$ cat config.mk
export PLATFORM = asap7
export DESIGN_NAME = remote_command_encoder
export DESIGN_NICKNAME = d
export VERILOG_FILES = /design/src/rtl/remote_command_encoder.sv
export SDC_FILE = /design/constraint.sdc
export NUM_CORES = 1
export LEC_CHECK = 0
export BUFFER_PORTS_ARGS = -buffer_cell BUFx3_ASAP7_75t_R
export CAP_MARGIN = 5
export CORE_UTILIZATION = 40
export CORNER = BC
export CTS_CLUSTER_SIZE = 40
export DETAILED_ROUTE_END_ITERATION = 6
export GPL_TIMING_DRIVEN = 1
export SYNTH_ARGS = -nofsm -noshare
export SYNTH_HDL_FRONTEND = slang
export SYNTH_SLANG_ARGS = --single-unit
$ cat constraint.sdc
# times in ps, capacitances in fF
create_clock -name clk_i -period 550 [get_ports clk_i]
set_input_delay 82.5 -clock clk_i [delete_from_list [all_inputs] [get_ports clk_i]]
set_output_delay 82.5 -clock clk_i [all_outputs]
set_load 5 [all_outputs]
$ cat src/rtl/remote_command_encoder.sv
// remote_command_encoder
//   Turns five front-panel push-buttons into a paced one-cycle command
//   stream. Shadow copies of eco, AC mode, person count and security are
//   kept so each command carries an absolute value. Commands are queued in
//   a small FIFO and sent with at least GAP_CYCLES idle cycles after each
//   valid pulse.
//
// Ports
//   clk_i, rst_i            clock, synchronous active-high reset
//   btn_*_i                 pre-synchronised button levels
//   command_valid_o         one-cycle command strobe
//   command_type_o          0 eco, 1 AC mode, 2 person count, 3 security
//   command_data_o          absolute setting value, zero-extended
//   fifo_full_o             FIFO holds FIFO_DEPTH entries
//   busy_o                  FIFO non-empty or transmitter not idle
module remote_command_encoder #(
   parameter int TYPE_W     = 2,
   parameter int DATA_W     = 8,
   parameter int PERSON_MAX = 15,
   parameter int FIFO_DEPTH = 4,
   parameter int GAP_CYCLES = 2
) (
   input  logic              clk_i,
   input  logic              rst_i,
   input  logic              btn_eco_i,
   input  logic              btn_ac_mode_i,
   input  logic              btn_person_inc_i,
   input  logic              btn_person_dec_i,
   input  logic              btn_security_i,
   output logic              command_valid_o,
   output logic [TYPE_W-1:0] command_type_o,
   output logic [DATA_W-1:0] command_data_o,
   output logic              fifo_full_o,
   output logic              busy_o
);

   localparam int AW    = $clog2(FIFO_DEPTH);
   localparam int CNT_W = (GAP_CYCLES > 1) ? $clog2(GAP_CYCLES) : 1;
   localparam logic [CNT_W-1:0]  GAP_LAST = CNT_W'((GAP_CYCLES > 0) ? GAP_CYCLES - 1 : 0);
   localparam logic [DATA_W-1:0] PMAX     = DATA_W'(PERSON_MAX);

   // Bit position doubles as service priority: lowest index wins.
   localparam int ECO = 0;
   localparam int AC  = 1;
   localparam int INC = 2;
   localparam int DEC = 3;
   localparam int SEC = 4;

   typedef struct packed {
      logic [TYPE_W-1:0] ctype;
      logic [DATA_W-1:0] data;
   } entry_t;

   typedef enum logic [1:0] {ST_IDLE, ST_SEND, ST_GAP} state_t;

   logic [4:0]        btn, btn_q, press, pend, grant;
   logic              eco, eco_n, sec, sec_n;
   logic [1:0]        ac, ac_n;
   logic [DATA_W-1:0] persons, persons_n;
   logic              wr_en, rd_en, empty, full;
   entry_t            wr_entry;
   entry_t            mem [FIFO_DEPTH];
   logic [AW:0]       wr_ptr, rd_ptr;
   state_t            state;
   logic [CNT_W-1:0]  cnt;

   assign btn   = {btn_security_i, btn_person_dec_i, btn_person_inc_i,
                   btn_ac_mode_i, btn_eco_i};
   assign press = btn & ~btn_q;

   // Pointers carry one extra wrap bit so full and empty are distinguishable.
   assign empty = (wr_ptr == rd_ptr);
   assign full  = (wr_ptr[AW] != rd_ptr[AW]) && (wr_ptr[AW-1:0] == rd_ptr[AW-1:0]);
   assign rd_en = (state == ST_IDLE) && !empty;

   // Isolate the lowest set pending bit; nothing is granted while full so
   // flags simply wait.
   assign grant = full ? 5'd0 : (pend & (~pend + 5'd1));

   always_comb begin
      wr_en     = 1'b0;
      wr_entry  = '0;
      eco_n     = eco;
      ac_n      = ac;
      persons_n = persons;
      sec_n     = sec;
      if (grant[ECO]) begin
         eco_n          = ~eco;
         wr_en          = 1'b1;
         wr_entry.ctype = TYPE_W'(0);
         wr_entry.data  = DATA_W'(eco_n);
      end else if (grant[AC]) begin
         ac_n           = (ac == 2'd2) ? 2'd0 : ac + 2'd1;
         wr_en          = 1'b1;
         wr_entry.ctype = TYPE_W'(1);
         wr_entry.data  = DATA_W'(ac_n);
      end else if (grant[INC]) begin
         // A saturated step consumes the flag but sends nothing.
         if (persons != PMAX) begin
            persons_n      = persons + 1'b1;
            wr_en          = 1'b1;
            wr_entry.ctype = TYPE_W'(2);
            wr_entry.data  = persons_n;
         end
      end else if (grant[DEC]) begin
         if (persons != '0) begin
            persons_n      = persons - 1'b1;
            wr_en          = 1'b1;
            wr_entry.ctype = TYPE_W'(2);
            wr_entry.data  = persons_n;
         end
      end else if (grant[SEC]) begin
         sec_n          = ~sec;
         wr_en          = 1'b1;
         wr_entry.ctype = TYPE_W'(3);
         wr_entry.data  = DATA_W'(sec_n);
      end
   end

   // Edge detect, pending flags, shadows and FIFO pointers.
   always_ff @(posedge clk_i) begin
      if (rst_i) begin
         // Loading the live level hides a button held through reset.
         btn_q   <= btn;
         pend    <= '0;
         eco     <= 1'b0;
         ac      <= 2'd0;
         persons <= '0;
         sec     <= 1'b0;
         wr_ptr  <= '0;
         rd_ptr  <= '0;
      end else begin
         btn_q   <= btn;
         // A press landing on the cycle its flag is serviced re-arms it.
         pend    <= (pend & ~grant) | press;
         eco     <= eco_n;
         ac      <= ac_n;
         persons <= persons_n;
         sec     <= sec_n;
         if (wr_en) wr_ptr <= wr_ptr + 1'b1;
         if (rd_en) rd_ptr <= rd_ptr + 1'b1;
      end
   end

   // Storage needs no reset; the pointers define what is valid.
   always_ff @(posedge clk_i) begin
      if (wr_en) mem[wr_ptr[AW-1:0]] <= wr_entry;
   end

   // Transmit FSM with registered outputs.
   always_ff @(posedge clk_i) begin
      if (rst_i) begin
         state           <= ST_IDLE;
         cnt             <= '0;
         command_valid_o <= 1'b0;
         command_type_o  <= '0;
         command_data_o  <= '0;
      end else begin
         case (state)
            ST_IDLE: begin
               if (!empty) begin
                  command_type_o  <= mem[rd_ptr[AW-1:0]].ctype;
                  command_data_o  <= mem[rd_ptr[AW-1:0]].data;
                  command_valid_o <= 1'b1;
                  state           <= ST_SEND;
               end
            end
            ST_SEND: begin
               command_valid_o <= 1'b0;
               cnt             <= '0;
               state           <= (GAP_CYCLES == 0) ? ST_IDLE : ST_GAP;
            end
            ST_GAP: begin
               if (cnt == GAP_LAST) state <= ST_IDLE;
               else                 cnt   <= cnt + 1'b1;
            end
            default: state <= ST_IDLE;
         endcase
      end
   end

   assign fifo_full_o = full;
   assign busy_o      = !empty || (state != ST_IDLE);

endmodule
# ---- Word level (Yosys, flattened, before mapping)
# Memories as Yosys holds them, arrays and structs flattened. A register that Yosys moved wholly into a read port is not among the register bits.
# Cells that the tools add are included.
dict set report word_totals {
  out_inout_bits 13
  register_bits 32
  ramBits 40
  n_memories 1
  word_cells 89
}
# name words word_bits rd rd_ports_with_merged_regs wr line
set mem_list {}
lappend mem_list {mem 4 10 1 1 1 62} ;# entry_t mem [FIFO_DEPTH];
dict set report classes {
  muxes 29
  bitwise 14
  n_addsub 7
  n_eq_ne 10
  n_reduce_logical 17
}
# operator count
set op_table {}
lappend op_table {{$mux 10} 7}
lappend op_table {{$mux 8} 4}
lappend op_table {{$and 5x5->5} 3}
lappend op_table {{$not 5->5} 3}
lappend op_table {{$mux 1} 11}
lappend op_table {{$reduce_and 5->1} 2}
lappend op_table {{$reduce_bool 2->1} 5}
lappend op_table {{$add 8x1->8 const B} 1}
lappend op_table {{$ne 8x4->1 const B} 1}
lappend op_table {{$reduce_and 2->1} 4}
lappend op_table {{$reduce_bool 8->1} 1}
lappend op_table {{$sub 8x1->8 const B} 1}
lappend op_table {{$not 1->1} 7}
lappend op_table {{$add 3x1->3 const B} 2}
lappend op_table {{$mux 2} 3}
lappend op_table {{$pmux 2 s3} 1}
lappend op_table {{$add 5x1->5 const B} 1}
lappend op_table {{$mux 5} 1}
lappend op_table {{$or 5x5->5} 1}
lappend op_table {{$eq 2x2->1 const B} 2}
lappend op_table {{$ne 2x2->1 const B} 2}
lappend op_table {{$pmux 1 s2} 2}
lappend op_table {{$eq 3x3->1} 1}
lappend op_table {{$add 2x1->2 const B} 1}
lappend op_table {{9 further kinds} 10}

# ---- Longest topological paths before layout
# Gate-level depths: netlist of the first run.
dict set report depth {
  depth_word 11
  mapped_depth 9
}

# ---- Worst setup path after synthesis of the first run
# OpenSTA, ideal clock, no wires.
dict set report synth_path {
  path_kind {register -> register}
  startpoint {reg rd_ptr[1]}
  endpoint {mem mem[3][1] (netlist bit)}
  setup_time_ps 15.1
  stages_incl_launch_ff 8
  slack_ps 325.1
  required_time_ps 534.9
  t_arrival_ps 209.9
  path_cell_list {DFFHQNx1 XOR2x1 OR3x2 INVx3 OR3x1 OA33x2 NAND2x1 OA21x2}
}
dict set report synth_via {
  elab_chain_len 10
}
# item line
set synth_rtl {}
lappend synth_rtl {{start: declaration} 63} ;# logic [AW:0] wr_ptr, rd_ptr;
lappend synth_rtl {{start signal: assignment} 141} ;# if (rd_en) rd_ptr <= rd_ptr + 1'b1;
lappend synth_rtl {{$eq 2x2->1 (*)} 73} ;# assign full = (wr_ptr[AW] != rd_ptr[AW]) && (wr_ptr[AW-1:0] == rd_ptr[AW-1:0]);
lappend synth_rtl {{$logic_and 1x1->1 (*)} 73}
lappend synth_rtl {{net fifo_full_o} 33} ;# output logic fifo_full_o,
lappend synth_rtl {{$mux 5 (*)} 78} ;# assign grant = full ? 5'd0 : (pend & (~pend + 5'd1));
lappend synth_rtl {{$mux 1} 112} ;# end else if (grant[SEC]) begin
lappend synth_rtl {{$mux 1} 105} ;# end else if (grant[DEC]) begin
lappend synth_rtl {{$mux 1} 97} ;# end else if (grant[INC]) begin
lappend synth_rtl {{$mux 1} 92} ;# end else if (grant[AC]) begin
lappend synth_rtl {{$mux 1} 87} ;# if (grant[ECO]) begin
lappend synth_rtl {{$mux 1} 147} ;# if (wr_en) mem[wr_ptr[AW-1:0]] <= wr_entry;
lappend synth_rtl {{$mux 1 (implied by the code)} 147}
lappend synth_rtl {{end: declaration} 62}
# Mark *: on every way through the listed nets, which the timed path passes. The rest lies on a longest branch.

# ---- Worst setup path in the final report of the first run
dict set report layout_path {
  startpoint {reg rd_ptr[0]}
  endpoint {mem mem[3][8] (netlist bit)}
}
dict set report layout_via {
  elab_chain_len 10
}
# item line
set layout_rtl {}
lappend layout_rtl {{$eq 2x2->1 (*)} 73}
lappend layout_rtl {{$logic_and 1x1->1 (*)} 73}
lappend layout_rtl {{$mux 5 (*)} 78}
lappend layout_rtl {{$mux 1} 112}
lappend layout_rtl {{$mux 1} 105}
lappend layout_rtl {{$mux 1} 97}
lappend layout_rtl {{$mux 1} 92}
lappend layout_rtl {{$mux 1} 87}
lappend layout_rtl {{$mux 1} 147}
lappend layout_rtl {{$mux 1 (implied by the code)} 147}
# Every way passes the cells marked *; elsewhere a longest branch is shown, timed or not.

==> results of run 1 <==
[layout by cell type (no fill, tap or decap), types with 9 or more instances in the layout]
cell type / Yosys / final
AND2x2: 25 / 25
AND3x1: 27 / 27
AO21x1: 20 / 20
BUFx3: 2 / 20
BUFx4: 0 / 9
DFFHQNx1: 82 / 82
INVx1: 53 / 53
NAND2x1: 70 / 70
OA211x2: 22 / 22
OA21x2: 32 / 32
OAI22x1: 12 / 12
OR2x2: 9 / 9
OR3x1: 19 / 19
XNOR2x2: 10 / 10
[power by group through the flow]
| stage | clock network (mW) | logic [mW] | registers [mW] |
|---|---|---|---|
| 2_1_floorplan | 0 | 0.390 | 0.417 |
| 3_3_place_gp | 0 | 0.415 | 0.435 |
| 3_5_place_dp | 0 | 0.417 | 0.435 |
| 4_1_cts | 0.133 | 0.419 | 0.426 |
| 5_1_grt | 0.139 | 0.439 | 0.431 |
| 6_report | 0.130 | 0.417 | 0.425 |
[kinds of logic after synthesis]
group	after synthesis	share of synthesized area, %
fa+ha+maj	1	0.215
buf+inv	83	8.28
compound gates	115	22.0
flops	82	39.3
xor+xnor	18	4.79
simple gates	171	25.4
[state kept, by name (all words and copies together) (netlist names)]
name	flops
command_type_o	2
sec	1
eco	1
command_data_o	8
rd_ptr	3
command_valid_o	1
btn_q	5
cnt	1
mem	40
persons	8
ac	2
wr_ptr	3
pend	5
state	2
[layer usage]
metal / up-vias / part of all wire, %
M7: - / 0
M6: 0 / 0
M5: 0 / 1.3
M4: 15 / 6.7
M3: 157 / 48
M2: 2114 / 44
M1: 1581 / -
[cell type report]
class,count,share of cell area (%)
flip-flops and latches,82,37.3
clock inverters,4,0.523
well taps,90,4.10
repair buffers,20,2.73
clock buffers,11,1.73
inverters,54,3.73
multi-input cells,305,49.9
[stage by stage]
step	power, mW	util [%]
after global placement	0.850	41.9
final	0.973	42.8
after global routing	1.01	42.8
after detailed placement	0.853	41.9
after CTS	0.978	42.8
after floorplan	0.808	-
[worst max-delay path by stage]
stage | endpoint | slack [ps] | cells past startpoint
final | mem[3][8] | 211 | 7
after global placement | mem[3][8] | 216 | 7
after floorplan | mem[3][1] | 325 | 7
after CTS | mem[3][8] | 215 | 7
after detailed placement | mem[3][8] | 213 | 7
after global routing | mem[3][8] | 199 | 7
==> summary.md, run 1 <==
| Metric | Value |
|---|---|
| Number of global-route vias before repair | 3506 |
| M2 usage | 14.8% |
| Tot GR Track Use | 6.39% |
| CP Buf/Inv Count | 2 |
| Maximum VDD drop | 3.17 mV |
| Worst setup margin | 211 ps |
| Max Cap Viol | 0 |
| YS warnings | 1 |
| Row count | 45 |
| Period utilization | 61.7% |
| NumNets Final | 479 |
| R2r startpoint | rd_ptr[0] |
| Via count | 3867 |
| Final instance count without filler cells | 566 |
| Hold_sp | btn_eco_i |
| Critical path class | reg -> reg |
| Cell count after placement | 551 |
| CTS tree | done |
| PD cells | 15200 mW/mm^2 |
| Internal power | 630 uW |
| Critical Path Source | rd_ptr[0] |
| R2r endpoint | mem[3][8] |
| Ant diodes | 0 |
| Clk sinks | 82 |
| Die X | 14.3 um |
| Power share of the clock group | 13.4% |
| Fill count | 758 |
| Synthesized flop and latch total | 82 |
| Clk buf depth | 2 |
| Count leader, synth | DFFHQNx1 |
| Synth cell count leaders | DFFHQNx1, NAND2x1, INVx1, OA21x2, AND3x1 |
| HPWL Detailed | 738 um |
| Internal reg-to-reg setup slack | 211 ps |
| CTS Hold Bufs | 0 |
| Fmax | 2.95 GHz |
| Pre-CTS setup slack | 213 ps |
| Yosys top cell by area | DFFHQNx1 |
| Cell count after synthesis | 470 |
| Vias per cell | 6.83 |
| Final hold viol count | 0 |
| Sequential Area | 23.9 um^2 |
| Switch Pwr | 343 uW |
| IO Pins | 20 |
| M4 WL | 70 um |
| Core area | 150 um^2 |
| WL M3 | 497 um |
| Die height | 14.3 um |
| WL final | 1050 um |
| Status | completed |
| GR Util M3 | 12.4% |
| Global-route wire length before repair | 1700 um |
| Post-route design area | 64.1 um^2 |
| Slowest cell on crit path | AO21x1 |
| Drt wl/cell | 1.85 um |
| CP Launch Type | flop |
| Placed cell area | 62.6 um^2 |
| Global route overflow | 0 |
| Flop pwr share | 43.7% |
| Syn nets | 477 |
| Fin. max-slew vios | 0 |
| Clk pin slew, worst setup/hold paths | 19 ps |
| P_leak | 40.0 nW |
| Post-CTS Setup Repair Bufs | 0 |
| Worst endpoint required time | 592 ps |
| Critical path fanouts, max | 45 |
| Setup_tns | 0 ps |
| Fraction of registers with async set or reset after synthesis | 0% |
| Worst r2r path cells | 7 |
| Ranking of synthesized cells by area | DFFHQNx1, NAND2x1, OA21x2 |
| Starting Density | 40.7% |
| Port bufs | 19 |
| Clock Root Buffer | BUFx4 |
| Syn_area_per_cell | 0.130 um^2 |
| Worst Hold Depth | 1 |
| H-tree depth | 3 |
| Worst skew pair latency | 49 ps |
| Area grow syn2layout | 5.19% |
| Final setup violation count | 0 |
| Post-CTS resize count | 0 |
| # DRC | 0 |
| Share of the synthesized area in the top cell type | 39.3% |
| Worst Max-Slew Pin Slew | 166 ps |
| Top delay family on crit path | compound AO/OA/AOI/OAI gates |
| Library cells used by synthesis | 36 |
| Mapped Area | 60.9 um^2 |
| Critical Path AT | 381 ps |
| Drt first pass iters | 4 |
| Hold Path Class | in -> reg |
| Crit path capture type | flop |
| Logic pwr share | 42.9% |
| Min Hold Slack | 31.6 ps |
| Initial DRC Count | 109 |
| RSZ-0062 raised after global routing | false |
| CTS buffer count | 9 |
| CP cell instances | BUFx3, XOR2x1, OA31x2, AOI22x1, AO21x1, INVx1, OA21x2 |
| Sw frac | 35.3% |
| Die ar. | 206 um^2 |
| Relative max-transition margin | 48.0% |
| Ys flop type | DFFHQNx1 |
| Sequential area share after synthesis | 39.3% |
| Share of layout cells above drive strength 1 | 31.7% |
| Min-Delay Endpoint | btn_q[0] |
| Final antenna-violating net count | 0 |
| Crit path largest cell delay | 57 ps |
| Final Skew | 3.68 ps |
| M4 Resource Use GR | 2.42% |
| GP Congestion | 0.525 |
| Multi-input gate area | 31.9 um^2 |
| Final min period | 339 ps |
| Wire length on M2 | 462 um |
| Pin count of the biggest net entering global routing | 46 |
| Most Crowded Layer GR | M2 |
No activity file was read; power rests on OpenSTA's default activity.
==> run 2, diff against run 1 <==
Settings changed: ABC_AREA from default to 1.
Clock period 550 ps to 300 ps, I/O delays scaled along.
==> summary.md, run 2 <==
| Metric | Value |
|---|---|
| Worst Max-Slew Pin Slew | 136 ps (-30.4 ps) |
| Clock Root Buffer | BUFx4 |
| Core area | 164 um^2 (+9.9%) |
| Final setup violation count | 0 (unchanged) |
| Number of global-route vias before repair | 3939 (+12%) |
| H-tree depth | 3 (unchanged) |
| Port bufs | 19 (unchanged) |
| Slowest cell on crit path | DFFHQNx1 |
| IO Pins | 20 (unchanged) |
| Post-synthesis compound-gate area fraction | 23.3% (+1.3 points) |
| Critical path class | reg -> reg |
| R2r startpoint | persons[0] |
| Via count | 4136 (+7.0%) |
| WL final | 1190 um (+14%) |
| P_leak | 45.4 nW (+14%) |
| Die ar. | 225 um^2 (+9.6%) |
| Tot GR Track Use | 6.85% (+0.46 points) |
| CP Launch Type | flop |
| Initial DRC Count | 63 (-42%) |
| Critical Path AT | 299 ps (-82 ps) |
| XOR/XNOR Fraction of Synth Area | 2.18% (-2.6 points) |
| Max Cap Viol | 0 (unchanged) |
| Sequential area share after synthesis | 35.3% (-3.9 points) |
| Crit path largest cell delay | 60 ps (+4 ps) |
| Status | completed |
| Drt wl/cell | 1.82 um (-1.4%) |
| Clk pin slew, worst setup/hold paths | 19 ps (about the same) |
| Most common cell after layout, fill and taps aside | DFFHQNx1 |
| Starting Density | 41.2% (+0.45 points) |
| Final Skew | 3.23 ps (-0.454 ps) |
| CTS buffer count | 9 (unchanged) |
| YS warnings | 1 (unchanged) |
| # DRC | 0 (unchanged) |
| Die X | 15.0 um (+4.7%) |
| Max reg flops | 40 (unchanged) |
| GP Congestion | 0.531 (+1.2%) |
| Adder-cell share of the synthesized area | 0% (-0.22 points) |
| Ranking of synthesized cells by area | DFFHQNx1, NAND2x1, OAI21x1 |
| Area grow syn2layout | 7.15% |
| Final antenna-violating net count | 0 (unchanged) |
| Count leader, synth | DFFHQNx1 |
| Die height | 15.0 um (+4.7%) |
| Internal reg-to-reg setup slack | 41 ps (-169 ps) |
| Final hold viol count | 0 (unchanged) |
| NumNets Final | 565 (+18%) |
| Mapped Area | 67.7 um^2 (+11%) |
| Syn nets | 548 (+15%) |
| Worst endpoint required time | 340 ps (-251 ps) |
| Largest family of logic cells by synthesized area | simple AND/OR/NAND/NOR gates |
| Clk sinks | 82 (unchanged) |
| Post-CTS Setup Repair Bufs | 0 (unchanged) |
| Setup_tns | 0 ps (unchanged) |
| Fill count | 831 (+9.6%) |
| Yosys top cell by area | DFFHQNx1 |
| Ant diodes | 0 (unchanged) |
| Critical path fanouts, max | 7 (-84%) |
| Pin count of the biggest net entering global routing | 35 (-24%) |
| Cell count after synthesis | 541 (+15%) |
| Fraction of registers with async set or reset after synthesis | 0% (unchanged) |
| Row count | 47 (+4.4%) |
| Critical Path Source | persons[0] |
| Fin. max-slew vios | 0 (unchanged) |
| Commonest cells after routing, fill and taps aside | DFFHQNx1, INVx1, NAND2x1 |
| Worst r2r path cells | 10 (+3) |
| Maximum VDD drop | 5.29 mV (+67%) |
| Share of layout cells above drive strength 1 | 25.8% (-5.9 points) |
| Worst Hold Depth | 2 (+1) |
| Post-synthesis simple-gate area fraction | 28.9% (+3.5 points) |
| CP cell instances | NOR2x2, NAND2x1, NOR2x1, AND2x2, NOR2x2, NOR2x2, AOI21x1, BUFx6f, NAND2x2, NAND2x2 |
| Top cell by count, worst path | NOR2x2 |
| Syn_area_per_cell | 0.125 um^2 (-3.4%) |
| Final core area utilization | 44.1% (+1.3 points) |
| CTS tree | done |
| Relative max-transition margin | 57.6% (+9.5 points) |
| Ys flop type | DFFHQNx1 |
| RSZ-0062 raised after global routing | false |
| Synthesized flop and latch total | 82 (unchanged) |
| Drt first pass iters | 2 (-2) |
| HPWL Detailed | 873 um (+18%) |
| Library cells used by synthesis | 35 (-2.8%) |
| Share of the synthesized area in the top cell type | 35.3% (-3.9 points) |
| Hold_sp | btn_eco_i |
| Multi-input gate area | 36.9 um^2 (+15%) |
| Crit path capture type | flop |
| Synth cell count leaders | DFFHQNx1, INVx1, NAND2x1, OAI21x1, NOR2x1 |
| PD cells | 24600 mW/mm^2 (+62%) |
| Global-route wire length before repair | 1970 um (+16%) |
| Hold Path Class | in -> reg |
| Global route overflow | 0 (unchanged) |
| Worst skew pair latency | 49 ps (about the same) |
| Fmax | 3.87 GHz (+31%) |
| Period utilization | 86.2% (+24 points) |
| Min Hold Slack | 5.06 ps (-26.6 ps) |
| Clk buf depth | 2 (unchanged) |
| Sequential Area | 23.9 um^2 (unchanged) |
| Final min period | 259 ps (-80.9 ps) |
| Vias per cell | 6.30 (-7.7%) |
==> run 2: cell count changes after synthesis, sizes merged, moves of 7 or more <==
cell / change
AND3: -15
AOI21: +12
INV: +29
NAND2: +32
NOR2: +47
OA211: -22
OAI21: +52
OAI22: -11
OR2: -8
OR3: -19
XNOR2: -7
==> run 2: stage by stage <==
stage | instances | total power, mW | setup WS, ps | area [um^2]
after detailed placement | 636 | 1.49 | 40.1 | 70.1
after CTS | 656 | 1.79 | 42.1 | 72.5
after global routing | 656 | 1.84 | 31.0 | 72.5
after floorplan | 541 | 1.41 | 77.7 | 67.7
final | 656 | 1.78 | 41.5 | 72.5
after global placement | 636 | 1.48 | 43.2 | 70.1
==> run 2: cell families after synthesis <==
| kind of cell | count (synthesis) |
|---|---|
| XOR/XNOR | 9 |
| AND/OR/NAND/NOR | 196 |
| AO/OA/AOI/OAI | 141 |
| buffers and inverters | 113 |
| flip-flops | 82 |
==> run 2: worst paths after layout <==
check,to
setup / recovery,mem[3][6]
setup reg to reg,mem[3][6]
hold / removal,btn_q[0]
hold reg to reg,mem[0][9]
==> run 2: worst max-delay path: cells and delay by family, from the launching register on <==
family | cells | cell delay, ps
AOI/OAI and AO/OA | 1 | 29
buffers and inverters | 1 | 26
DFF | 1 | 60
and+or+nand+nor | 8 | 129
==> run 2: what timing repair did <==
action,CTS,global route
gates resized for setup,0,0
hold endpoints to repair,5,0
hold buffers,5,0
==> run 2: cell type report <==
class | count | share of cell area [%]
Inverter | 83 | 5.15
Sequential cell | 82 | 33.0
Tap cell | 94 | 3.78
Clock buffer | 15 | 2.81
Timing Repair Buffer | 36 | 4.48
Multi-Input combinational cell | 346 | 50.8
==> run 2: routing by layer <==
layer	GRT usage (%)	wire length (um)	part of all wire, %
M5	2.46	31	2.6
M3	13.5	587	49
M7	0	0	0
M4	1.86	67	5.6
M2	15.6	508	43
M6	0	0	0
==> run 2: power by group <==
| group | total (mW) | leakage (nW) | internal, mW | switching [mW] |
|---|---|---|---|---|
| Clock | 0.315 | 1.73 | 0.173 | 0.142 |
| Combinational | 0.817 | 30.4 | 0.318 | 0.499 |
| Sequential | 0.649 | 13.3 | 0.587 | 0.0628 |
==> run 3, diff against run 2 <==
Settings changed: CELL_PAD_IN_SITES_DETAIL_PLACEMENT from default to 1, CELL_PAD_IN_SITES_GLOBAL_PLACEMENT from default to 2, CORE_UTILIZATION 40 to 37, PLACE_DENSITY_LB_ADDON from default to 0.1.
==> summary.md, run 3 (synthesis gave the netlist of run 2 again) <==
| Metric | Value |
|---|---|
| Final hold viol count | 0 (unchanged) |
| Starting Density | 37.9% (-3.3 points) |
| Power share of the clock group | 16.4% (-1.3 points) |
| H-tree depth | 3 (unchanged) |
| Core area | 179 um^2 (+8.6%) |
| Pin count of the biggest net entering global routing | 35 (unchanged) |
| Max reg flops | 40 (unchanged) |
| Ant diodes | 0 (unchanged) |
| RSZ-0062 raised after global routing | false |
| Crit path capture type | flop |
| Port bufs | 19 (unchanged) |
| GP Congestion | 0.522 (-1.8%) |
| Tot GR Track Use | 6.97% (+0.12 points) |
| Fmax | 3.90 GHz (+0.94%) |
| Internal power | 1.04 mW (-3.9%) |
| Setup_tns | 0 ps (unchanged) |
| Final min period | 256 ps (-2.41 ps) |
| Sequential Area | 23.9 um^2 (unchanged) |
| Critical Path AT | 296 ps (-3 ps) |
| Fin. max-slew vios | 0 (unchanged) |
| Row count | 49 (+4.3%) |
| Final antenna-violating net count | 0 (unchanged) |
| WL M3 | 621 um (+5.8%) |
| Area grow syn2layout | 6.78% |
| Critical path fanouts, max | 10 (+3) |
| Die height | 15.5 um (+3.4%) |
| Final Skew | 2.96 ps (-0.273 ps) |
| Maximum VDD drop | 4.61 mV (-13%) |
| Clock Root Buffer | BUFx4 |
| Via count | 4156 (+0.48%) |
| Post-CTS Setup Repair Bufs | 0 (unchanged) |
| Die X | 15.5 um (+3.4%) |
| HPWL Detailed | 947 um (+8.4%) |
| Switch Pwr | 717 uW (+1.8%) |
| Flop pwr share | 37.0% (+0.6 points) |
| Die ar. | 241 um^2 (+7.0%) |
| Period utilization | 85.4% (-0.80 points) |
| Wire length on M2 | 622 um (+22%) |
| M4 WL | 44 um (-34%) |
| Crit path largest cell delay | 61 ps (about the same) |
| Clk sinks | 82 (unchanged) |
| Slowest cell on crit path | DFFHQNx1 |
| Most common cell after layout, fill and taps aside | DFFHQNx1 |
| Final setup violation count | 0 (unchanged) |
| Hold Path Class | in -> reg |
| NumNets Final | 565 (unchanged) |
| Relative max-transition margin | 70.5% (+13 points) |
| CP Launch Type | flop |
| Sw frac | 40.9% (+1.4 points) |
| CTS buffer count | 9 (unchanged) |
| Status | completed |
| Max Cap Viol | 0 (unchanged) |
| Clk pin slew, worst setup/hold paths | 20 ps (about the same) |
| PD cells | 24200 mW/mm^2 (-1.3%) |
| CTS tree | done |
| Clk buf depth | 2 (unchanged) |
| Share of layout cells above drive strength 1 | 25.8% (unchanged) |
| Worst endpoint required time | 340 ps (about the same) |
| Min Hold Slack | 5.49 ps (+0.427 ps) |
| Post-CTS resize count | 0 (unchanged) |
| Fill count | 1122 (+35%) |
| Logic pwr share | 46.6% (+0.7 points) |
| CP cell instances | NOR2x2, NAND2x1, NOR2x1, AND2x2, NOR2x2, NOR2x2, AOI21x1, NAND2x1, NAND2x1 |
| Drt first pass iters | 3 (+1) |
| P_leak | 44.9 nW (-0.99%) |
| Multi-input gate area | 36.9 um^2 (unchanged) |
| Initial DRC Count | 75 (+19%) |
| Global route overflow | 0 (unchanged) |
| # DRC | 0 (unchanged) |
| Critical path class | reg -> reg |
| Global-route wire length before repair | 2100 um (+7.0%) |
| Vias per cell | 6.30 (-0.13%) |
| IO Pins | 20 (unchanged) |
| Commonest cells after routing, fill and taps aside | DFFHQNx1, INVx1, NAND2x1 |
| Drt wl/cell | 1.99 um (+9.3%) |
| WL final | 1310 um (+10%) |
| Worst Max-Slew Pin Slew | 94.3 ps (-41.6 ps) |
| Number of global-route vias before repair | 4048 (+2.8%) |
| Worst skew pair latency | 48 ps (about the same) |
[run 3: worst max-delay path, delay by kind of cell, from the launching register on]
| kind | cells | cell delay, ps |
|---|---|---|
| AOI/OAI and AO/OA | 1 | 44 |
| DFF | 1 | 61 |
| and+or+nand+nor | 8 | 137 |
[run 3: power by group through the flow]
stage          registers (mW)  clock network, mW  logic [mW]
6_report                0.649              0.287       0.816
3_5_place_dp            0.668                  0       0.822
2_1_floorplan           0.652                  0       0.756
4_1_cts                 0.650              0.294       0.825
3_3_place_gp            0.667                  0       0.818
5_1_grt                 0.655              0.307       0.860
[run 3: path summary, 6_finish.rpt]
kind	start	endpoint	slack, ps	depth (start not counted)
worst max-delay path	persons[0]	mem[2][2]	44	9
worst min-delay path	btn_ac_mode_i	btn_q[1]	5	2
worst max register to register	persons[0]	mem[2][2]	44	9
worst min register to register	mem[0][9]	mem[0][9]	35	1
[run 3: timing repair]
action / 4_1_cts / 5_1_grt
endpoints found under the setup margin: 0 / 0
hold endpoints to repair: 5 / 0
hold buffers: 5 / 0
[run 3: metrics by stage]
step	worst slack (ps)	power, mW	cell area (um^2)	instances	util (%)
5_1_grt	32.8	1.82	72.3	660	40.5
2_1_floorplan	77.7	1.41	67.7	541	-
4_1_cts	43.4	1.77	72.3	660	40.5
3_3_place_gp	45.5	1.48	70.1	640	39.3
6_report	43.9	1.75	72.3	660	40.5
3_5_place_dp	41.9	1.49	70.1	640	39.3
[run 3: routing by layer]
metal	part of all wire (%)	GRT usage, %	vias up
M1	-	-	1731
M2	47	16.9	2325
M3	47	13.5	80
M4	3.4	1.67	20
M5	1.8	1.82	0
M6	0	0	0
M7	0	0	-
[run 3: area by class of cell]
| cell class | count | share of cell area, % |
|---|---|---|
| clock buffers | 12 | 2.14 |
| clock inverters | 3 | 0.343 |
| flip-flops and latches | 82 | 33.1 |
| multi-input cells | 346 | 51.0 |
| inverters | 83 | 5.16 |
| well taps | 98 | 3.95 |
| repair buffers | 36 | 4.34 |
